===== config.mk =====
export PLATFORM = asap7
export DESIGN_NAME = aes_de_block_loader
export DESIGN_NICKNAME = d
export VERILOG_FILES = /design/src/rtl/aes_de_block_loader_pkg.sv /design/src/rtl/aes_byte_shifter.sv /design/src/rtl/aes_de_block_loader.sv
export SDC_FILE = /design/constraint.sdc
export NUM_CORES = 1
export LEC_CHECK = 0
export BUFFER_PORTS_ARGS = -buffer_cell BUFx2_ASAP7_75t_R
export CAP_MARGIN = 20
export CORE_ASPECT_RATIO = 1.25
export CORE_UTILIZATION = 40
export CORNER = WC
export DETAILED_ROUTE_END_ITERATION = 8
export HOLD_SLACK_MARGIN = 10.0
export SLEW_MARGIN = 15
export SYNTH_ARGS = -nofsm -noshare
export SYNTH_HDL_FRONTEND = slang
export SYNTH_SLANG_ARGS = --single-unit

===== constraint.sdc =====
# times in ps, capacitances in fF
create_clock -name clk -period 560 [get_ports clk]
set_input_delay 84 -clock clk [delete_from_list [all_inputs] [get_ports clk]]
set_output_delay 84 -clock clk [all_outputs]
set_load 2 [all_outputs]

===== src/rtl/aes_de_block_loader_pkg.sv =====
// Shared definitions for the AES decryption block loader.
// Holds the FSM state encoding, block geometry and the default timing
// parameters used by aes_de_block_loader and aes_byte_shifter.
package aes_de_block_loader_pkg;

  localparam int BLOCK_W       = 128;
  localparam int BYTES_PER_BLK = 16;
  // Only the 15 most recent bytes need storing; the 16th arrives on the
  // load edge and is concatenated directly into the output block.
  localparam int SHIFT_W       = BLOCK_W - 8;

  localparam int DE_HOLD_DEF   = 2;
  localparam int TIMEOUT_DEF   = 1000;

  typedef enum logic {
    ST_COLLECT = 1'b0,
    ST_RUN     = 1'b1
  } state_e;

endpackage


===== src/rtl/aes_byte_shifter.sv =====
// Byte-to-block assembler for the AES decryption block loader.
// Shifts accepted bytes into a 120-bit history, counts bytes in the partial
// block and, on the load strobe, publishes the completed 128-bit block.
// Ports:
//   clk, rst     - clock, synchronous active-high reset
//   shift_en_i   - accept byte_i this cycle
//   load_i       - byte_i completes the block (only honoured with shift_en_i)
//   clr_i        - discard the partial block
//   byte_i       - incoming ciphertext byte
//   block_o      - last completed block (first byte at [127:120])
//   cnt_o        - bytes held in the partial block (0..15)
module aes_byte_shifter
  import aes_de_block_loader_pkg::*;
(
  input  logic               clk,
  input  logic               rst,
  input  logic               shift_en_i,
  input  logic               load_i,
  input  logic               clr_i,
  input  logic [7:0]         byte_i,
  output logic [BLOCK_W-1:0] block_o,
  output logic [4:0]         cnt_o
);

  logic [SHIFT_W-1:0] shift_q, shift_d;
  logic [BLOCK_W-1:0] block_q, block_d;
  logic [4:0]         cnt_q, cnt_d;

  always_comb begin
    shift_d = shift_q;
    block_d = block_q;
    cnt_d   = cnt_q;
    if (clr_i) begin
      shift_d = '0;
      cnt_d   = '0;
    end else if (shift_en_i) begin
      shift_d = {shift_q[SHIFT_W-9:0], byte_i};
      if (load_i) begin
        block_d = {shift_q, byte_i};
        cnt_d   = '0;
      end else if (cnt_q != 5'(BYTES_PER_BLK - 1)) begin
        // Holds at 15; only a block load returns it to zero.
        cnt_d = cnt_q + 5'd1;
      end
    end
  end

  always_ff @(posedge clk) begin
    if (rst) begin
      shift_q <= '0;
      block_q <= '0;
      cnt_q   <= '0;
    end else begin
      shift_q <= shift_d;
      block_q <= block_d;
      cnt_q   <= cnt_d;
    end
  end

  assign block_o = block_q;
  assign cnt_o   = cnt_q;

endmodule


===== src/rtl/aes_de_block_loader.sv =====
// Upstream feeder for the AES decryption core.
// Assembles 16 bytes into a ciphertext block, then holds it stable while
// de_start is high for DE_HOLD cycles; pt_sample marks the last of those
// cycles, when the core's plaintext is valid. A partial block left idle for
// TIMEOUT cycles is discarded and flagged.
// Ports:
//   clk, rst     - clock, synchronous active-high reset
//   in_byte      - ciphertext byte, qualified by in_valid
//   in_valid     - upstream has a byte
//   in_ready     - loader takes the byte this cycle (COLLECT only)
//   ciphertext   - block to the core, stable while de_start=1
//   de_start     - decryption enable to the core
//   pt_sample    - one-cycle pulse, core plaintext valid
//   byte_cnt     - bytes in the current partial block
//   timeout_err  - one-cycle pulse, partial block discarded
module aes_de_block_loader
  import aes_de_block_loader_pkg::*;
#(
  parameter int DE_HOLD = DE_HOLD_DEF,
  parameter int TIMEOUT = TIMEOUT_DEF,
  parameter int CNT_W   = 16
) (
  input  logic               clk,
  input  logic               rst,
  input  logic [7:0]         in_byte,
  input  logic               in_valid,
  output logic               in_ready,
  output logic [BLOCK_W-1:0] ciphertext,
  output logic               de_start,
  output logic               pt_sample,
  output logic [4:0]         byte_cnt,
  output logic               timeout_err
);

  localparam int                 RUN_W     = (DE_HOLD > 2) ? $clog2(DE_HOLD) : 1;
  localparam logic [RUN_W-1:0]   RUN_LAST  = RUN_W'(DE_HOLD - 1);
  localparam int                 TO_LAST_I = (TIMEOUT > 0) ? TIMEOUT - 1 : 0;
  localparam logic [CNT_W-1:0]   TO_LAST   = CNT_W'(TO_LAST_I);
  localparam bit                 TO_EN     = (TIMEOUT != 0);

  state_e            state_q, state_d;
  logic [RUN_W-1:0]  run_q, run_d;
  logic [CNT_W-1:0]  timer_q, timer_d;
  logic              err_q;
  logic              accept, load, expire, run_last;

  assign accept   = in_valid && (state_q == ST_COLLECT);
  assign load     = accept && (byte_cnt == 5'(BYTES_PER_BLK - 1));
  assign run_last = (state_q == ST_RUN) && (run_q == RUN_LAST);

  // An accept on the expiry cycle wins, so expiry requires no accept.
  assign expire = TO_EN && (state_q == ST_COLLECT) && (byte_cnt != 5'd0) &&
                  !accept && (timer_q == TO_LAST);

  aes_byte_shifter u_shifter (
    .clk        (clk),
    .rst        (rst),
    .shift_en_i (accept),
    .load_i     (load),
    .clr_i      (expire),
    .byte_i     (in_byte),
    .block_o    (ciphertext),
    .cnt_o      (byte_cnt)
  );

  always_ff @(posedge clk) begin
    if (rst) state_q <= ST_COLLECT;
    else     state_q <= state_d;
  end

  always_comb begin
    state_d = state_q;
    unique case (state_q)
      ST_COLLECT: if (load)     state_d = ST_RUN;
      ST_RUN:     if (run_last) state_d = ST_COLLECT;
      default:                  state_d = ST_COLLECT;
    endcase
  end

  always_comb begin
    in_ready  = (state_q == ST_COLLECT);
    de_start  = (state_q == ST_RUN);
    pt_sample = run_last;
  end

  always_comb begin
    run_d = '0;
    if (state_q == ST_RUN && !run_last) run_d = run_q + 1'b1;
  end

  always_comb begin
    timer_d = '0;
    if (TO_EN && state_q == ST_COLLECT && byte_cnt != 5'd0 && !accept && !expire)
      timer_d = timer_q + 1'b1;
  end

  always_ff @(posedge clk) begin
    if (rst) begin
      run_q   <= '0;
      timer_q <= '0;
      err_q   <= 1'b0;
    end else begin
      run_q   <= run_d;
      timer_q <= timer_d;
      err_q   <= expire;
    end
  end

  assign timeout_err = err_q;

endmodule


# After elaboration in Yosys (flattened, before gate mapping)
# Index checks and enable logic that the tools add are counted.
[op_classes] add_sub_neg=3 multipliers=0 div=0 order_cmp=0 n_eq_ne=3 n_shift=0 muxes=5 n_bitwise=4 reduce_logical=18
[ops] operator="$add A16 B1 Y16 const B" n=1
[ops] operator="$eq A16 B10 Y1 const B" n=1
[ops] operator="$mux W5" n=2
[ops] operator="$logic_and A1 B1 Y1" n=8
[ops] operator="$reduce_or A2 Y1" n=3
[ops] operator="$add A5 B1 Y5 const B" n=1
[ops] operator="$eq A5 B4 Y1 const B" n=1
[ops] operator="$ne A5 B4 Y1 const B" n=1
[ops] operator="$reduce_bool A5 Y1" n=1
[ops] operator="$not A1 Y1" n=4
[ops] operator="$logic_not A1 Y1" n=3
[ops] operator="$reduce_and A3 Y1" n=1
[ops] operator="$mux W1" n=2
[ops] operator="$pmux W1 S2" n=1
[ops] operator="$reduce_and A2 Y1" n=1
[ops] operator="$reduce_bool A2 Y1" n=1
[ops] operator="$add A1 B1 Y1 const B" n=1
[word_totals] reg_bits=272 latchBits=0 ramBits=0 rom_bits=0 out_inout_bits=137 elab_cells=40 mem_count=0

# Logic depth before layout (Yosys ltp)
# Gate-level depths: netlist of run 1.
[depth] word_depth=9 mapped_depth=8 depth_no_buf=4

# By module
# From an unflattened synthesis of run 1, not the netlist that was laid out.
[unflattened] hier_cells=1313 area_unflattened_um2=178.838
[by_module_without_submodules] module="aes_byte_shifter" n_inst=1 cells_per_inst=1211 area_per_inst_um2=165.250 seq_area_each_um2=73.775
[by_module_without_submodules] module="aes_de_block_loader" n_inst=1 cells_per_inst=102 area_per_inst_um2=13.589 seq_area_each_um2=5.540

# Worst setup path after synthesis of run 1
# Ideal clock, no wire load.
[synth_timing] kind="register to register" from="reg u_shifter.cnt_q[2], in the netlist u_shifter.cnt_o[2]" to="reg u_shifter.block_q[72], in the netlist u_shifter.block_o[72]" setup_time_ps=26.8 arrival_ps=396.1 setup_slack_ps=137.1 path_stages_with_launch=9 path_buffers=4 synth_period_minus_slack_ps=422.9 cell_sequence="DFFHQNx1 OR4x1 OR3x1 BUFx6f BUFx12f BUFx12f NAND2x1 OA211x2 BUFx6f"
[synth_between] elab_chain_len=6 word_cells_on_any_way=8
[synth_rtl] element="start: declaration" line_no="aes_byte_shifter.sv:27" source="logic [4:0] cnt_q, cnt_d;"
[synth_rtl] element="start signal: assignment" line_no="aes_byte_shifter.sv:56" source="cnt_q <= cnt_d;"
[synth_rtl] element="$reduce_bool A5 Y1" line_no="aes_de_block_loader.sv:52" source="assign expire = TO_EN && (state_q == ST_COLLECT) && (byte_cnt != 5'd0) &&"
[synth_rtl] element="$logic_and A1 B1 Y1 (2 in a row)" line_no="aes_de_block_loader.sv:52"
[synth_rtl] element="$logic_and A1 B1 Y1" line_no="aes_de_block_loader.sv:53" source="!accept && (timer_q == TO_LAST);"
[synth_rtl] element="$not A1 Y1 (no source line)"
[synth_rtl] element="$reduce_and A3 Y1 (no source line) (*)"
[synth_rtl] element="end signal: assignment" line_no="aes_byte_shifter.sv:55" source="block_q <= block_d;"
[synth_rtl] element="end: declaration" line_no="aes_byte_shifter.sv:26" source="logic [BLOCK_W-1:0] block_q, block_d;"
# Every way passes the cells marked *; elsewhere a longest branch is shown, timed or not.
# A chain may end at the register's enable or synchronous reset.

# Worst setup path in the final report of run 1
[layout_timing] from="reg state_q, in the netlist de_start" to="reg u_shifter.shift_q[69]"
[layout_between] elab_chain_len=6 word_cells_on_any_way=7
[layout_rtl] element="start: declaration" line_no="aes_de_block_loader.sv:41" source="state_e state_q, state_d;"
[layout_rtl] element="start signal: assignment" line_no="aes_de_block_loader.sv:68" source="else state_q <= state_d;"
[layout_rtl] element="$not A1 Y1 (*)" line_no="aes_de_block_loader.sv:47, aes_de_block_loader.sv:52"
[layout_rtl] element="$logic_and A1 B1 Y1" line_no="aes_de_block_loader.sv:47" source="assign accept = in_valid && (state_q == ST_COLLECT);"
[layout_rtl] element="$logic_not A1 Y1" line_no="aes_de_block_loader.sv:53"
[layout_rtl] element="$logic_and A1 B1 Y1" line_no="aes_de_block_loader.sv:52"
[layout_rtl] element="$logic_and A1 B1 Y1" line_no="aes_de_block_loader.sv:53"
[layout_rtl] element="$reduce_or A2 Y1 (no source line)"
[layout_rtl] element="end signal: assignment" line_no="aes_byte_shifter.sv:54" source="shift_q <= shift_d;"
[layout_rtl] element="end: declaration" line_no="aes_byte_shifter.sv:25" source="logic [SHIFT_W-1:0] shift_q, shift_d;"
# Marks and branches as above.

==> tab_implementation.tex, run 1 <==
\begin{tabular}{lr}
\hline
Metric & Value \\
\hline
\multicolumn{2}{l}{\textbf{Clocking}} \\
Number of buffers created by CTS & 16 \\
Deepest clock path buffer count & 3 \\
Clock tree sinks & 272 \\
CTS clk-pin slew, worst paths & 25 ps \\
Clock root buffer & BUFx8\_ASAP7\_75t\_R \\
Number of buffers added for setup after CTS & 0 \\
CTS tree & done \\
Maximum level of the CTS H-tree & 1 \\
Clock Latency Late Sink & 121 ps \\
\multicolumn{2}{l}{\textbf{Power}} \\
Combinational power share & under 10\% \\
Net switching fraction of the power & between 20 and 25\% \\
Share of power burned in the clock network & between 30 and 40\% \\
IR Drop Worst-Case VDD & 0.00181 V \\
Areal power density over the cells & 4860 nW/um\^{}2 \\
Sequential power share & between 50\% and 60\% \\
Internal Dissipation & approximately 0.69 mW \\
Leakage power summed over all cells & $\sim$2400 nW \\
Switching power summed over all nets & 0.198 mW \\
\multicolumn{2}{l}{\textbf{Timing}} \\
Setup total negative slack & 0 ps \\
Slew at the pin closest to its max-slew limit & 228 ps \\
Slew Limit Headroom & $\sim$29\% \\
Final hold violation count & 0 \\
Total count of max-transition violations in the final report & 0 \\
Time the worst path needs with I/O delays and setup & 473 ps \\
Skew final & 11.4 ps \\
RSZ-0062 raised after global routing & no \\
Crit share post-route & 84.5\% \\
Final number of setup-violating endpoints & 0 \\
Smallest hold slack & around 26 ps \\
Maximum frequency from static timing analysis & 2110 MHz \\
\multicolumn{2}{l}{\textbf{Floorplanning}} \\
Starting density of the core & 40.5\% \\
Number of placed I/O pins & between 100 and 150 \\
Core region area & 454 sq um \\
Horizontal extent of the die & 21.2 microns \\
Row cnt & 88 \\
Vertical die dimension & 26.0 microns \\
Die area & roughly 550 sq um \\
\multicolumn{2}{l}{\textbf{Global route}} \\
M3 track utilization from global routing & 12.8\% \\
Global-route M2 utilization & 16.6\% \\
Global-route wire length before repair & approximately 4900 microns \\
Overflow left after global routing & 0 \\
Pin count of the biggest net entering global routing & 111 \\
Global Route Usage Sum & 6.67\% \\
Number of global-route vias before repair & 9136 \\
Layer with the highest usage & M2 \\
M4 Resource Use GR & 1.57\% \\
\multicolumn{2}{l}{\textbf{Route}} \\
Number of vias per cell after detailed routing & between 6 and 7 \\
Count of unresolved DRC violations after routing & 0 \\
Detailed Routing Iterations Pass 1 & 3 \\
Length of routed wiring on M2 & 1390 microns \\
Amount of wire on M4 after detailed routing & 173 microns \\
WL M3 & around 1400 microns \\
WL/cell & 2.07 microns \\
Total via count after detailed routing & 9632 \\
Routed wire length & 3080 microns \\
Initial DRC count & 335 \\
DRT antenna net count & 0 \\
\multicolumn{2}{l}{\textbf{Finish}} \\
Fraction of final layout cells sized beyond drive strength 1 & 35.3\% \\
Layout Area Growth over Synthesis & -0.848\% \\
Count of nets after finishing & $\sim$1300 \\
Final Util & 40.2\% \\
Final Instance Area & 182 sq um \\
Total area of sequential cells & 79.3 sq um \\
Fillers & 2183 \\
Antenna Cells & 0 \\
Multi-input gate area & around 66 sq um \\
\multicolumn{2}{l}{\textbf{Synthesis}} \\
Post-synthesis average cell area & 0.139 sq um \\
Distinct cells, synth & 25 \\
Number of storage elements in the synthesis netlist & 272 \\
Post-synthesis sequential area ratio & 43.1\% \\
Count of yosys warnings during synthesis & 1 \\
Post-synth design cell area & approximately 180 sq um \\
Number of nets produced by synthesis & approximately 1300 \\
Number of instances in the synthesized netlist & 1322 \\
\multicolumn{2}{l}{\textbf{Worst setup path}} \\
Setup CP Type & flop to flop \\
CP delay by family, top & buffers and inverters \\
Maximum fanout encountered on the critical timing path & 110 \\
Critical path's largest stage delay & $\sim$110 ps \\
Nature of the critical path endpoint & flop \\
Cell-by-cell listing of the critical path & NAND2x1 -> BUFx6f -> BUFx2 -> AND2x2 -> AOI211x1 \\
Cell type of the slowest stage on the worst timing path & BUFx2\_ASAP7\_75t\_R \\
Critical path required time & approximately 660 ps \\
Critical path startpoint category & flop \\
Number of buffers and inverters on the critical path & 2 \\
Worst EP arrival & between 500 and 600 ps \\
\multicolumn{2}{l}{\textbf{Placed design}} \\
Area post-placement & 175 sq um \\
Number of port buffers & roughly 150 \\
Final Wtd Congestion & 0.536 \\
Detailed placer's ending HPWL & 2110 microns \\
\multicolumn{2}{l}{\textbf{Status}} \\
Status & finished, final reports clean \\
\multicolumn{2}{l}{\textbf{Hold path}} \\
Path class of the lowest-slack min-delay path & input pin to flop \\
\multicolumn{2}{l}{\textbf{Flow run}} \\
Max\_cap viols & 0 \\
\hline
\end{tabular}
[cell usage after synthesis]
| cell | count | area (sq um) |
|---|---|---|
| DFFHQNx1_ASAP7_75t_R | 272 | 79.3 |
| INVx1_ASAP7_75t_R | 258 | 11.3 |
| NAND2x1_ASAP7_75t_R | 136 | 11.9 |
| OA211x2_ASAP7_75t_R | 130 | 15.2 |
| BUFx6f_ASAP7_75t_R | 121 | 17.6 |
| AOI211x1_ASAP7_75t_R | 120 | 21.0 |
| AND2x2_ASAP7_75t_R | 118 | 10.3 |
| BUFx2_ASAP7_75t_R | 62 | 4.52 |
| BUFx3_ASAP7_75t_R | 19 | 1.66 |
| NOR2x1_ASAP7_75t_R | 16 | 1.40 |
| BUFx12f_ASAP7_75t_R | 13 | 3.41 |
| AND3x1_ASAP7_75t_R | 12 | 1.05 |
| OR4x1_ASAP7_75t_R | 9 | 0.919 |
| OAI21x1_ASAP7_75t_R | 7 | 0.816 |
| OR3x1_ASAP7_75t_R | 7 | 0.612 |
| XNOR2x2_ASAP7_75t_R | 4 | 0.642 |
| AOI21x1_ASAP7_75t_R | 3 | 0.350 |
| XOR2x2_ASAP7_75t_R | 3 | 0.481 |
| AND4x1_ASAP7_75t_R | 2 | 0.204 |
| AND5x1_ASAP7_75t_R | 2 | 0.233 |
| NOR3x1_ASAP7_75t_R | 2 | 0.321 |
| OR2x2_ASAP7_75t_R | 2 | 0.175 |
| OR5x1_ASAP7_75t_R | 2 | 0.233 |
| AO21x1_ASAP7_75t_R | 1 | 0.0875 |
| AO31x2_ASAP7_75t_R | 1 | 0.233 |
[logic make-up after synthesis]
family	count (synthesis)	share of synthesized area (%)
AO/OA/AOI/OAI	262	20.5
XOR/XNOR	7	0.610
buffers and inverters	473	20.9
flip-flops	272	43.1
AND/OR/NAND/NOR	308	14.9
[power by group through the flow]
stage | Clock [mW] | Combinational, mW | Sequential (mW)
6_report | 0.349 | 0.0565 | 0.482
5_1_grt | 0.369 | 0.0604 | 0.483
4_1_cts | 0.355 | 0.0571 | 0.483
3_5_place_dp | 0 | 0.0560 | 0.497
3_3_place_gp | 0 | 0.0557 | 0.497
2_1_floorplan | 0 | 0.0507 | 0.494
[layout make-up]
| type | count | share of cell area, % |
|---|---|---|
| Timing Repair Buffer | 176 | 7.39 |
| Inverter | 258 | 6.21 |
| Clock buffer | 27 | 3.66 |
| Sequential cell | 272 | 43.5 |
| Clock inverter | 1 | 0.192 |
| Multi-Input combinational cell | 577 | 36.3 |
| Tap cell | 176 | 2.81 |
[layout by cell type, fill, tap and decap left out, types with 3 or more instances in the layout]
cell type / Yosys / routed
AOI21x1_ASAP7_75t_R: 3 / 3
OA211x2_ASAP7_75t_R: 130 / 130
BUFx2_ASAP7_75t_R: 62 / 164
AND3x1_ASAP7_75t_R: 12 / 12
XNOR2x2_ASAP7_75t_R: 4 / 4
BUFx3_ASAP7_75t_R: 19 / 6
BUFx4f_ASAP7_75t_R: 0 / 4
XOR2x2_ASAP7_75t_R: 3 / 3
OR3x1_ASAP7_75t_R: 7 / 7
BUFx8_ASAP7_75t_R: 0 / 3
DFFHQNx1_ASAP7_75t_R: 272 / 272
BUFx10_ASAP7_75t_R: 0 / 3
AND2x2_ASAP7_75t_R: 118 / 118
BUFx16f_ASAP7_75t_R: 0 / 14
OAI21x1_ASAP7_75t_R: 7 / 7
OR4x1_ASAP7_75t_R: 9 / 9
NAND2x1_ASAP7_75t_R: 136 / 136
INVx1_ASAP7_75t_R: 258 / 257
NOR2x1_ASAP7_75t_R: 16 / 16
BUFx6f_ASAP7_75t_R: 121 / 7
AOI211x1_ASAP7_75t_R: 120 / 120
[worst paths after layout]
path,start,endpoint,slack [ps],depth (start not counted)
max,de_start,u_shifter.shift_q[69],87,5
min,in_byte[7],u_shifter.shift_q[7],26,4
max reg2reg,de_start,u_shifter.shift_q[69],87,5
min reg2reg,u_shifter.shift_q[91],u_shifter.shift_q[99],84,1
[state kept, by name, summed over array words and instances, names as in the netlist]
register and cells:
de_start 1, u_shifter.block_o 128, timer_q 16, run_q 1, u_shifter.shift_q 120, timeout_err 1
u_shifter.cnt_o 5
[per-stage QoR]
| step | std cells | setup slack [ps] | total power, mW |
|---|---|---|---|
| 2_1_floorplan | 1322 | 137 | 0.544 |
| 3_3_place_gp | 1449 | 99.7 | 0.553 |
| 3_5_place_dp | 1449 | 95.4 | 0.553 |
| 4_1_cts | 1487 | 88.3 | 0.895 |
| 5_1_grt | 1487 | 70.0 | 0.912 |
| 6_report | 1487 | 86.8 | 0.887 |
[worst min-delay path: cells and delay by family]
family	cells	cell delay (ps)
and+or+nand+nor	1	17
AOI/OAI and AO/OA	1	13
buffers and inverters	2	53
[what timing repair did]
item | 4_1_cts | 5_1_grt
endpoints found under the hold margin | 9 | 0
resized for setup | 0 | 0
hold buffers | 10 | 0
[routing by layer]
layer  up-vias  part of all wire, %
M4          95                  5.6
M3         311                   46
M6           0                    0
M1        4027                    -
M7           -                    0
M5           0                  3.0
M2        5199                   45
(Power assumes the default switching activity.)
==> run 2, diff against run 1 <==
==> constraint.sdc (replaced) <==
# times in ps, capacitances in fF
create_clock -name clk -period 380 [get_ports clk]
set_input_delay 57 -clock clk [delete_from_list [all_inputs] [get_ports clk]]
set_output_delay 57 -clock clk [all_outputs]
set_load 2 [all_outputs]
==> tab_implementation.tex, run 2 (synthesis gave the netlist of run 1 again) <==
\begin{tabular}{lr}
\hline
Metric & Value \\
\hline
\multicolumn{2}{l}{\textbf{Timing}} \\
Slew Limit Headroom & 56.6\% \\
Total count of max-transition violations in the final report & 0 \\
Final hold violation count & 0 \\
RSZ-0062 raised after global routing & yes \\
Maximum frequency from static timing analysis & 2450 MHz \\
Time the worst path needs with I/O delays and setup & 407 ps \\
Skew final & between 10 and 15 ps \\
Worst setup slack after layout & -27.4 ps \\
Smallest hold slack & 17.2 ps \\
Crit share post-route & 107\% \\
Final number of setup-violating endpoints & 247 \\
Slew at the pin closest to its max-slew limit & 139 ps \\
\multicolumn{2}{l}{\textbf{Worst setup path}} \\
Nature of the critical path endpoint & flop \\
Critical path required time & 480 ps \\
Maximum fanout encountered on the critical timing path & 17 \\
Cell-by-cell listing of the critical path & OR4x1 -> OR3x1 -> BUFx6f -> BUFx6f -> NAND2x1 -> OA211x2 \\
Worst EP arrival & 507 ps \\
Critical path startpoint category & flop \\
Critical path's largest stage delay & 88 ps \\
Setup CP Type & flop to flop \\
Cell type of the slowest stage on the worst timing path & DFFHQNx1\_ASAP7\_75t\_R \\
Most repeated library cell on the critical path & BUFx6f\_ASAP7\_75t\_R \\
\multicolumn{2}{l}{\textbf{Power}} \\
IR Drop Worst-Case VDD & between 0.002 and 0.0025 V \\
Combinational power share & under 10\% \\
Switching power summed over all nets & 0.293 mW \\
Total Power & 1.32 mW \\
Areal power density over the cells & 6840 nW/um\^{}2 \\
Sequential power share & 53.9\% \\
Share of power burned in the clock network & between 30\% and 40\% \\
Leakage power summed over all cells & roughly 2600 nW \\
Internal Dissipation & 1.02 mW \\
Net switching fraction of the power & 22.3\% \\
\multicolumn{2}{l}{\textbf{Clocking}} \\
CTS clk-pin slew, worst paths & 24 ps \\
Clock tree sinks & roughly 270 \\
Deepest clock path buffer count & 3 \\
Clock root buffer & BUFx8\_ASAP7\_75t\_R \\
CTS tree & done \\
Number of buffers created by CTS & 16 \\
Clock Latency Late Sink & 122 ps \\
Maximum level of the CTS H-tree & 1 \\
\multicolumn{2}{l}{\textbf{Global route}} \\
Overflow left after global routing & 0 \\
Global Route Usage Sum & 6.83\% \\
Pin count of the biggest net entering global routing & 43 \\
Global-route M2 utilization & between 10\% and 20\% \\
Layer with the highest usage & M2 \\
Number of global-route vias before repair & roughly 9700 \\
M4 Resource Use GR & 1.82\% \\
Global-route wire length before repair & between 4000 and 5000 microns \\
M3 track utilization from global routing & 13.4\% \\
\multicolumn{2}{l}{\textbf{Hold path}} \\
Path class of the lowest-slack min-delay path & input pin to flop \\
\multicolumn{2}{l}{\textbf{Finish}} \\
Final Util & 42.4\% \\
Commonest non-fill, non-tap cell in the layout & DFFHQNx1\_ASAP7\_75t\_R \\
Leading cell types in the layout, fill and taps excluded & DFFHQNx1\_ASAP7\_75t\_R (272), INVx1\_ASAP7\_75t\_R (256), BUFx2\_ASAP7\_75t\_R (203) \\
Final Instance Area & 192 sq um \\
Layout Area Growth over Synthesis & 4.58\% \\
Fraction of final layout cells sized beyond drive strength 1 & roughly two fifths \\
Count of nets after finishing & 1389 \\
Fillers & 2264 \\
Number of flip-flops in the largest register & between 100 and 150 \\
Antenna Cells & 0 \\
\multicolumn{2}{l}{\textbf{Route}} \\
Number of vias per cell after detailed routing & between 6 and 7 \\
Total via count after detailed routing & between 9000 and 10000 \\
Count of unresolved DRC violations after routing & 0 \\
DRT antenna net count & 0 \\
Routed wire length & 3150 microns \\
Length of routed wiring on M2 & 1370 microns \\
Amount of wire on M4 after detailed routing & 192 microns \\
WL/cell & approximately 2 microns \\
Initial DRC count & 214 \\
WL M3 & 1490 microns \\
Detailed Routing Iterations Pass 1 & 4 \\
\multicolumn{2}{l}{\textbf{Floorplanning}} \\
Row cnt & 88 \\
Starting density of the core & 40.5\% \\
Core region area & 454 sq um \\
Vertical die dimension & 26.0 microns \\
Horizontal extent of the die & 21.2 microns \\
Number of placed I/O pins & 148 \\
Die area & 550 sq um \\
\multicolumn{2}{l}{\textbf{Placed design}} \\
Area post-placement & 182 sq um \\
Final Wtd Congestion & 0.539 \\
Number of port buffers & 147 \\
Detailed placer's ending HPWL & approximately 2200 microns \\
\multicolumn{2}{l}{\textbf{Status}} \\
Failing checks & negative setup slack \\
Status & complete, but fails checks \\
\multicolumn{2}{l}{\textbf{Flow run}} \\
Max\_cap viols & 0 \\
\hline
\end{tabular}
## run 2: path summary, 6_finish.rpt
| check | start | endpoint | slack, ps | cells after the start |
|---|---|---|---|---|
| worst min register to register | u_shifter.shift_q[45] | u_shifter.shift_q[53] | 82 | 1 |
| worst max register to register | u_shifter.cnt_o[3] | u_shifter.block_o[124] | -27 | 6 |
| worst min-delay path | in_byte[3] | u_shifter.block_o[3] | 17 | 3 |
| worst max-delay path | u_shifter.cnt_o[3] | u_shifter.block_o[124] | -27 | 6 |
## run 2: area by class of cell
class | instances | area, sq um | area share [%]
clock buffer | 27 | 6.74 | 3.50
clock inverter | 1 | 0.0729 | 0.0379
inverter | 258 | 11.3 | 5.90
multi-input combinational | 577 | 67.6 | 35.1
sequential | 272 | 79.3 | 41.2
tap | 176 | 5.13 | 2.67
timing repair buffer | 253 | 22.2 | 11.5
## run 2: power groups by stage
stage	clock network [mW]	registers, mW	logic [mW]
after floorplan	0	0.727	0.0737
after CTS	0.522	0.711	0.0912
final	0.515	0.710	0.0912
after global placement	0	0.732	0.0871
after detailed placement	0	0.732	0.0875
after global routing	0.541	0.711	0.0976
## run 2: repair_timing
action / in CTS / in global routing
pin swaps: 0 / 0
hold buffers: 20 / 4
setup endpoints to repair: 257 / 262
resized for setup: 33 / 9
cloned: 1 / 0
setup buffers: 3 / 0
endpoints found under the hold margin: 17 / 4
## run 2: worst max-delay path, delay by kind of cell (launching register included)
family / cells / cell delay, ps
AO/OA/AOI/OAI: 1 / 41
buffers and inverters: 2 / 96
flip-flops: 1 / 87
AND/OR/NAND/NOR: 3 / 148
## run 2: per-stage QoR
| step | setup TNS [ps] | setup slack (ps) | cells |
|---|---|---|---|
| floorplan | -5805 | -42.9 | 1322 |
| detailed placement | -3026 | -26.2 | 1508 |
| global placement | -2014 | -19.3 | 1508 |
| global route | -7371 | -40.6 | 1564 |
| CTS | -2901 | -23.3 | 1560 |
| finish | -3100 | -27.4 | 1564 |
## run 2: routing by layer
metal,up-vias,part of all wire (%)
M5,0,3.2
M3,313,47
M6,0,0
M1,4181,-
M2,5324,44
M7,-,0
M4,97,6.1
==> run 3, diff against run 2 <==
--- a/config.mk
+++ b/config.mk
@@ -5,6 +5,7 @@
 export SDC_FILE = /design/constraint.sdc
 export NUM_CORES = 1
 export LEC_CHECK = 0
+export ABC_AREA = 1
 export BUFFER_PORTS_ARGS = -buffer_cell BUFx2_ASAP7_75t_R
 export CAP_MARGIN = 20
 export CORE_ASPECT_RATIO = 1.25
==> tab_implementation.tex, run 3 <==
\begin{tabular}{lr}
\hline
Metric & Value \\
\hline
\multicolumn{2}{l}{\textbf{Status}} \\
Status & finished, final reports clean \\
\multicolumn{2}{l}{\textbf{Finish}} \\
Fillers & 2493 \\
Antenna Cells & 0 \\
Layout Area Growth over Synthesis & 13.2\% \\
Number of flip-flops in the largest register & between 100 and 150 \\
Final instance count without filler cells & 1895 \\
Leading cell types in the layout, fill and taps excluded & DFFHQNx1\_ASAP7\_75t\_R (272), INVx1\_ASAP7\_75t\_R (269), BUFx2\_ASAP7\_75t\_R (213) \\
Multi-input gate area & 98.8 sq um \\
Commonest non-fill, non-tap cell in the layout & DFFHQNx1\_ASAP7\_75t\_R \\
Count of nets after finishing & 1713 \\
Total area of sequential cells & $\sim$79 sq um \\
Fraction of final layout cells sized beyond drive strength 1 & 29.6\% \\
\multicolumn{2}{l}{\textbf{Worst setup path}} \\
Nature of the critical path endpoint & flop \\
Critical path required time & 467 ps \\
Critical path startpoint category & flop \\
Maximum fanout encountered on the critical timing path & 10 \\
Setup CP Type & flop to flop \\
Worst EP arrival & 464 ps \\
\multicolumn{2}{l}{\textbf{Route}} \\
Count of unresolved DRC violations after routing & 0 \\
Detailed Routing Iterations Pass 1 & 4 \\
Total via count after detailed routing & 11975 \\
Amount of wire on M4 after detailed routing & 229 microns \\
Routed wire length & 3640 microns \\
DRT antenna net count & 0 \\
WL M3 & around 1800 microns \\
Number of vias per cell after detailed routing & $\sim$6.3 \\
WL/cell & about 1.9 microns \\
Initial DRC count & 160 \\
Length of routed wiring on M2 & 1510 microns \\
\multicolumn{2}{l}{\textbf{Timing}} \\
Time the worst path needs with I/O delays and setup & 377 ps \\
Total count of max-transition violations in the final report & 0 \\
Slew Limit Headroom & 27.3\% \\
Final hold violation count & 0 \\
Setup total negative slack & 0 ps \\
Slew at the pin closest to its max-slew limit & 232 ps \\
Crit share post-route & 99.3\% \\
Maximum frequency from static timing analysis & 2650 MHz \\
Smallest hold slack & 16.8 ps \\
Skew final & $\sim$12 ps \\
Final number of setup-violating endpoints & 0 \\
RSZ-0062 raised after global routing & yes \\
\multicolumn{2}{l}{\textbf{Clocking}} \\
Clock Latency Late Sink & 122 ps \\
Maximum level of the CTS H-tree & 1 \\
CTS clk-pin slew, worst paths & roughly 25 ps \\
Clock tree sinks & 272 \\
Deepest clock path buffer count & 3 \\
Number of buffers created by CTS & 16 \\
CTS tree & done \\
Clock root buffer & BUFx8\_ASAP7\_75t\_R \\
\multicolumn{2}{l}{\textbf{Synthesis}} \\
Primary FF master, synth & DFFHQNx1\_ASAP7\_75t\_R \\
Number of storage elements in the synthesis netlist & roughly 270 \\
Cells taking the most area after synthesis & DFFHQNx1\_ASAP7\_75t\_R (39\%), NAND3x1\_ASAP7\_75t\_R (11\%), OAI21x1\_ASAP7\_75t\_R (7.9\%) \\
Post-synth design cell area & 201 sq um \\
Synth top area share & 39.4\% \\
Most frequent cells after synthesis & DFFHQNx1\_ASAP7\_75t\_R (272), INVx1\_ASAP7\_75t\_R (271), NAND2x1\_ASAP7\_75t\_R (139) \\
Async set or reset register ratio after synthesis & 0\% \\
Most common cell in the netlist & DFFHQNx1\_ASAP7\_75t\_R \\
Post-synthesis average cell area & $\sim$0.13 sq um \\
Number of instances in the synthesized netlist & 1517 \\
Distinct cells, synth & 27 \\
Count of yosys warnings during synthesis & 1 \\
Library cell occupying the most area in the post-synthesis netlist & DFFHQNx1\_ASAP7\_75t\_R \\
Post-synthesis sequential area ratio & between 30\% and 40\% \\
Number of nets produced by synthesis & 1528 \\
\multicolumn{2}{l}{\textbf{Flow run}} \\
Max\_cap viols & 0 \\
\multicolumn{2}{l}{\textbf{Floorplanning}} \\
Row cnt & 92 \\
Core region area & 498 sq um \\
Die area & $\sim$600 sq um \\
Vertical die dimension & 27.1 microns \\
Number of placed I/O pins & 148 \\
Starting density of the core & 40.5\% \\
Horizontal extent of the die & between 20 and 25 microns \\
\multicolumn{2}{l}{\textbf{Global route}} \\
Global Route Usage Sum & 7.37\% \\
Pin count of the biggest net entering global routing & 49 \\
Overflow left after global routing & 0 \\
Global-route wire length before repair & 5800 microns \\
Number of global-route vias before repair & approximately 11000 \\
\multicolumn{2}{l}{\textbf{Placed design}} \\
Detailed placer's ending HPWL & 2720 microns \\
Final Wtd Congestion & 0.536 \\
Placed instance count & 1840 \\
Number of port buffers & 147 \\
\multicolumn{2}{l}{\textbf{Power}} \\
IR Drop Worst-Case VDD & 0.00287 V \\
Leakage power summed over all cells & 2990 nW \\
Areal power density over the cells & 5410 nW/um\^{}2 \\
Total Power & 1.23 mW \\
\multicolumn{2}{l}{\textbf{Hold path}} \\
Path class of the lowest-slack min-delay path & input pin to flop \\
\hline
\end{tabular}
==> run 3: per-stage QoR <==
stage | setup slack (ps) | util, % | instance area (sq um)
2_1_floorplan | -2.71 | - | 201
3_3_place_gp | 8.72 | 43.7 | 218
3_5_place_dp | 3.63 | 43.7 | 218
4_1_cts | -3.06 | 45.2 | 225
5_1_grt | -13.3 | 45.8 | 228
6_report | 2.74 | 45.8 | 228
==> run 3: metal layers <==
metal / vias up / share of wire, % / global-route usage (%)
M1: 5078 / - / -
M2: 6465 / 41 / 17.3
M3: 340 / 50 / 15.2
M4: 92 / 6.3 / 1.78
M5: 0 / 2.4 / 1.49
M6: 0 / 0 / 0
M7: - / 0 / 0
==> run 3: power by group <==
group          internal, mW  total, mW  switching, mW
clock                 0.248      0.474          0.226
combinational        0.0242     0.0856         0.0593
sequential            0.672      0.674        0.00166
==> run 3: area by class of cell <==
cell class | instances | share of cell area [%]
flip-flops and latches | 272 | 34.8
clock buffers | 27 | 2.61
repair buffers | 280 | 11.7
well taps | 184 | 2.35
inverters | 273 | 5.27
multi-input cells | 859 | 43.3
==> run 3: logic make-up after synthesis <==
logic type	synth area share, %
AND/OR/NAND/NOR	26.1
AO/OA/AOI/OAI	22.0
buffers and inverters	11.6
flip-flops	39.4
XOR/XNOR	0.876
==> run 3: worst max-delay path, stage by stage, from the launching register on <==
cell and delay, ps:
DFFHQNx1_ASAP7_75t_R 84, NOR2x1_ASAP7_75t_R 32, NAND2x1_ASAP7_75t_R 31, NOR2x1_ASAP7_75t_R 32, NAND2x2_ASAP7_75t_R 37, BUFx12f_ASAP7_75t_R 39, BUFx12f_ASAP7_75t_R 37, OAI21x1_ASAP7_75t_R 17
AOI21x1_ASAP7_75t_R 19
==> run 3: final timing paths <==
path                         startpoint               endpoint  slack, ps  cells after the start
hold / removal               in_byte[2]   u_shifter.block_o[2]         17                      4
hold reg to reg   u_shifter.block_o[73]  u_shifter.block_o[73]         92                      3
setup reg to reg     u_shifter.cnt_o[1]  u_shifter.block_o[53]          3                      8
setup / recovery     u_shifter.cnt_o[1]  u_shifter.block_o[53]          3                      8
==> run 3: timing repair <==
item,4_1_cts,5_1_grt
setup endpoints to repair,45,181
endpoints found under the hold margin,27,0
gates resized for setup,9,36
gates cloned,0,1
hold buffers,14,0
pin swaps,0,24
setup buffers,1,12
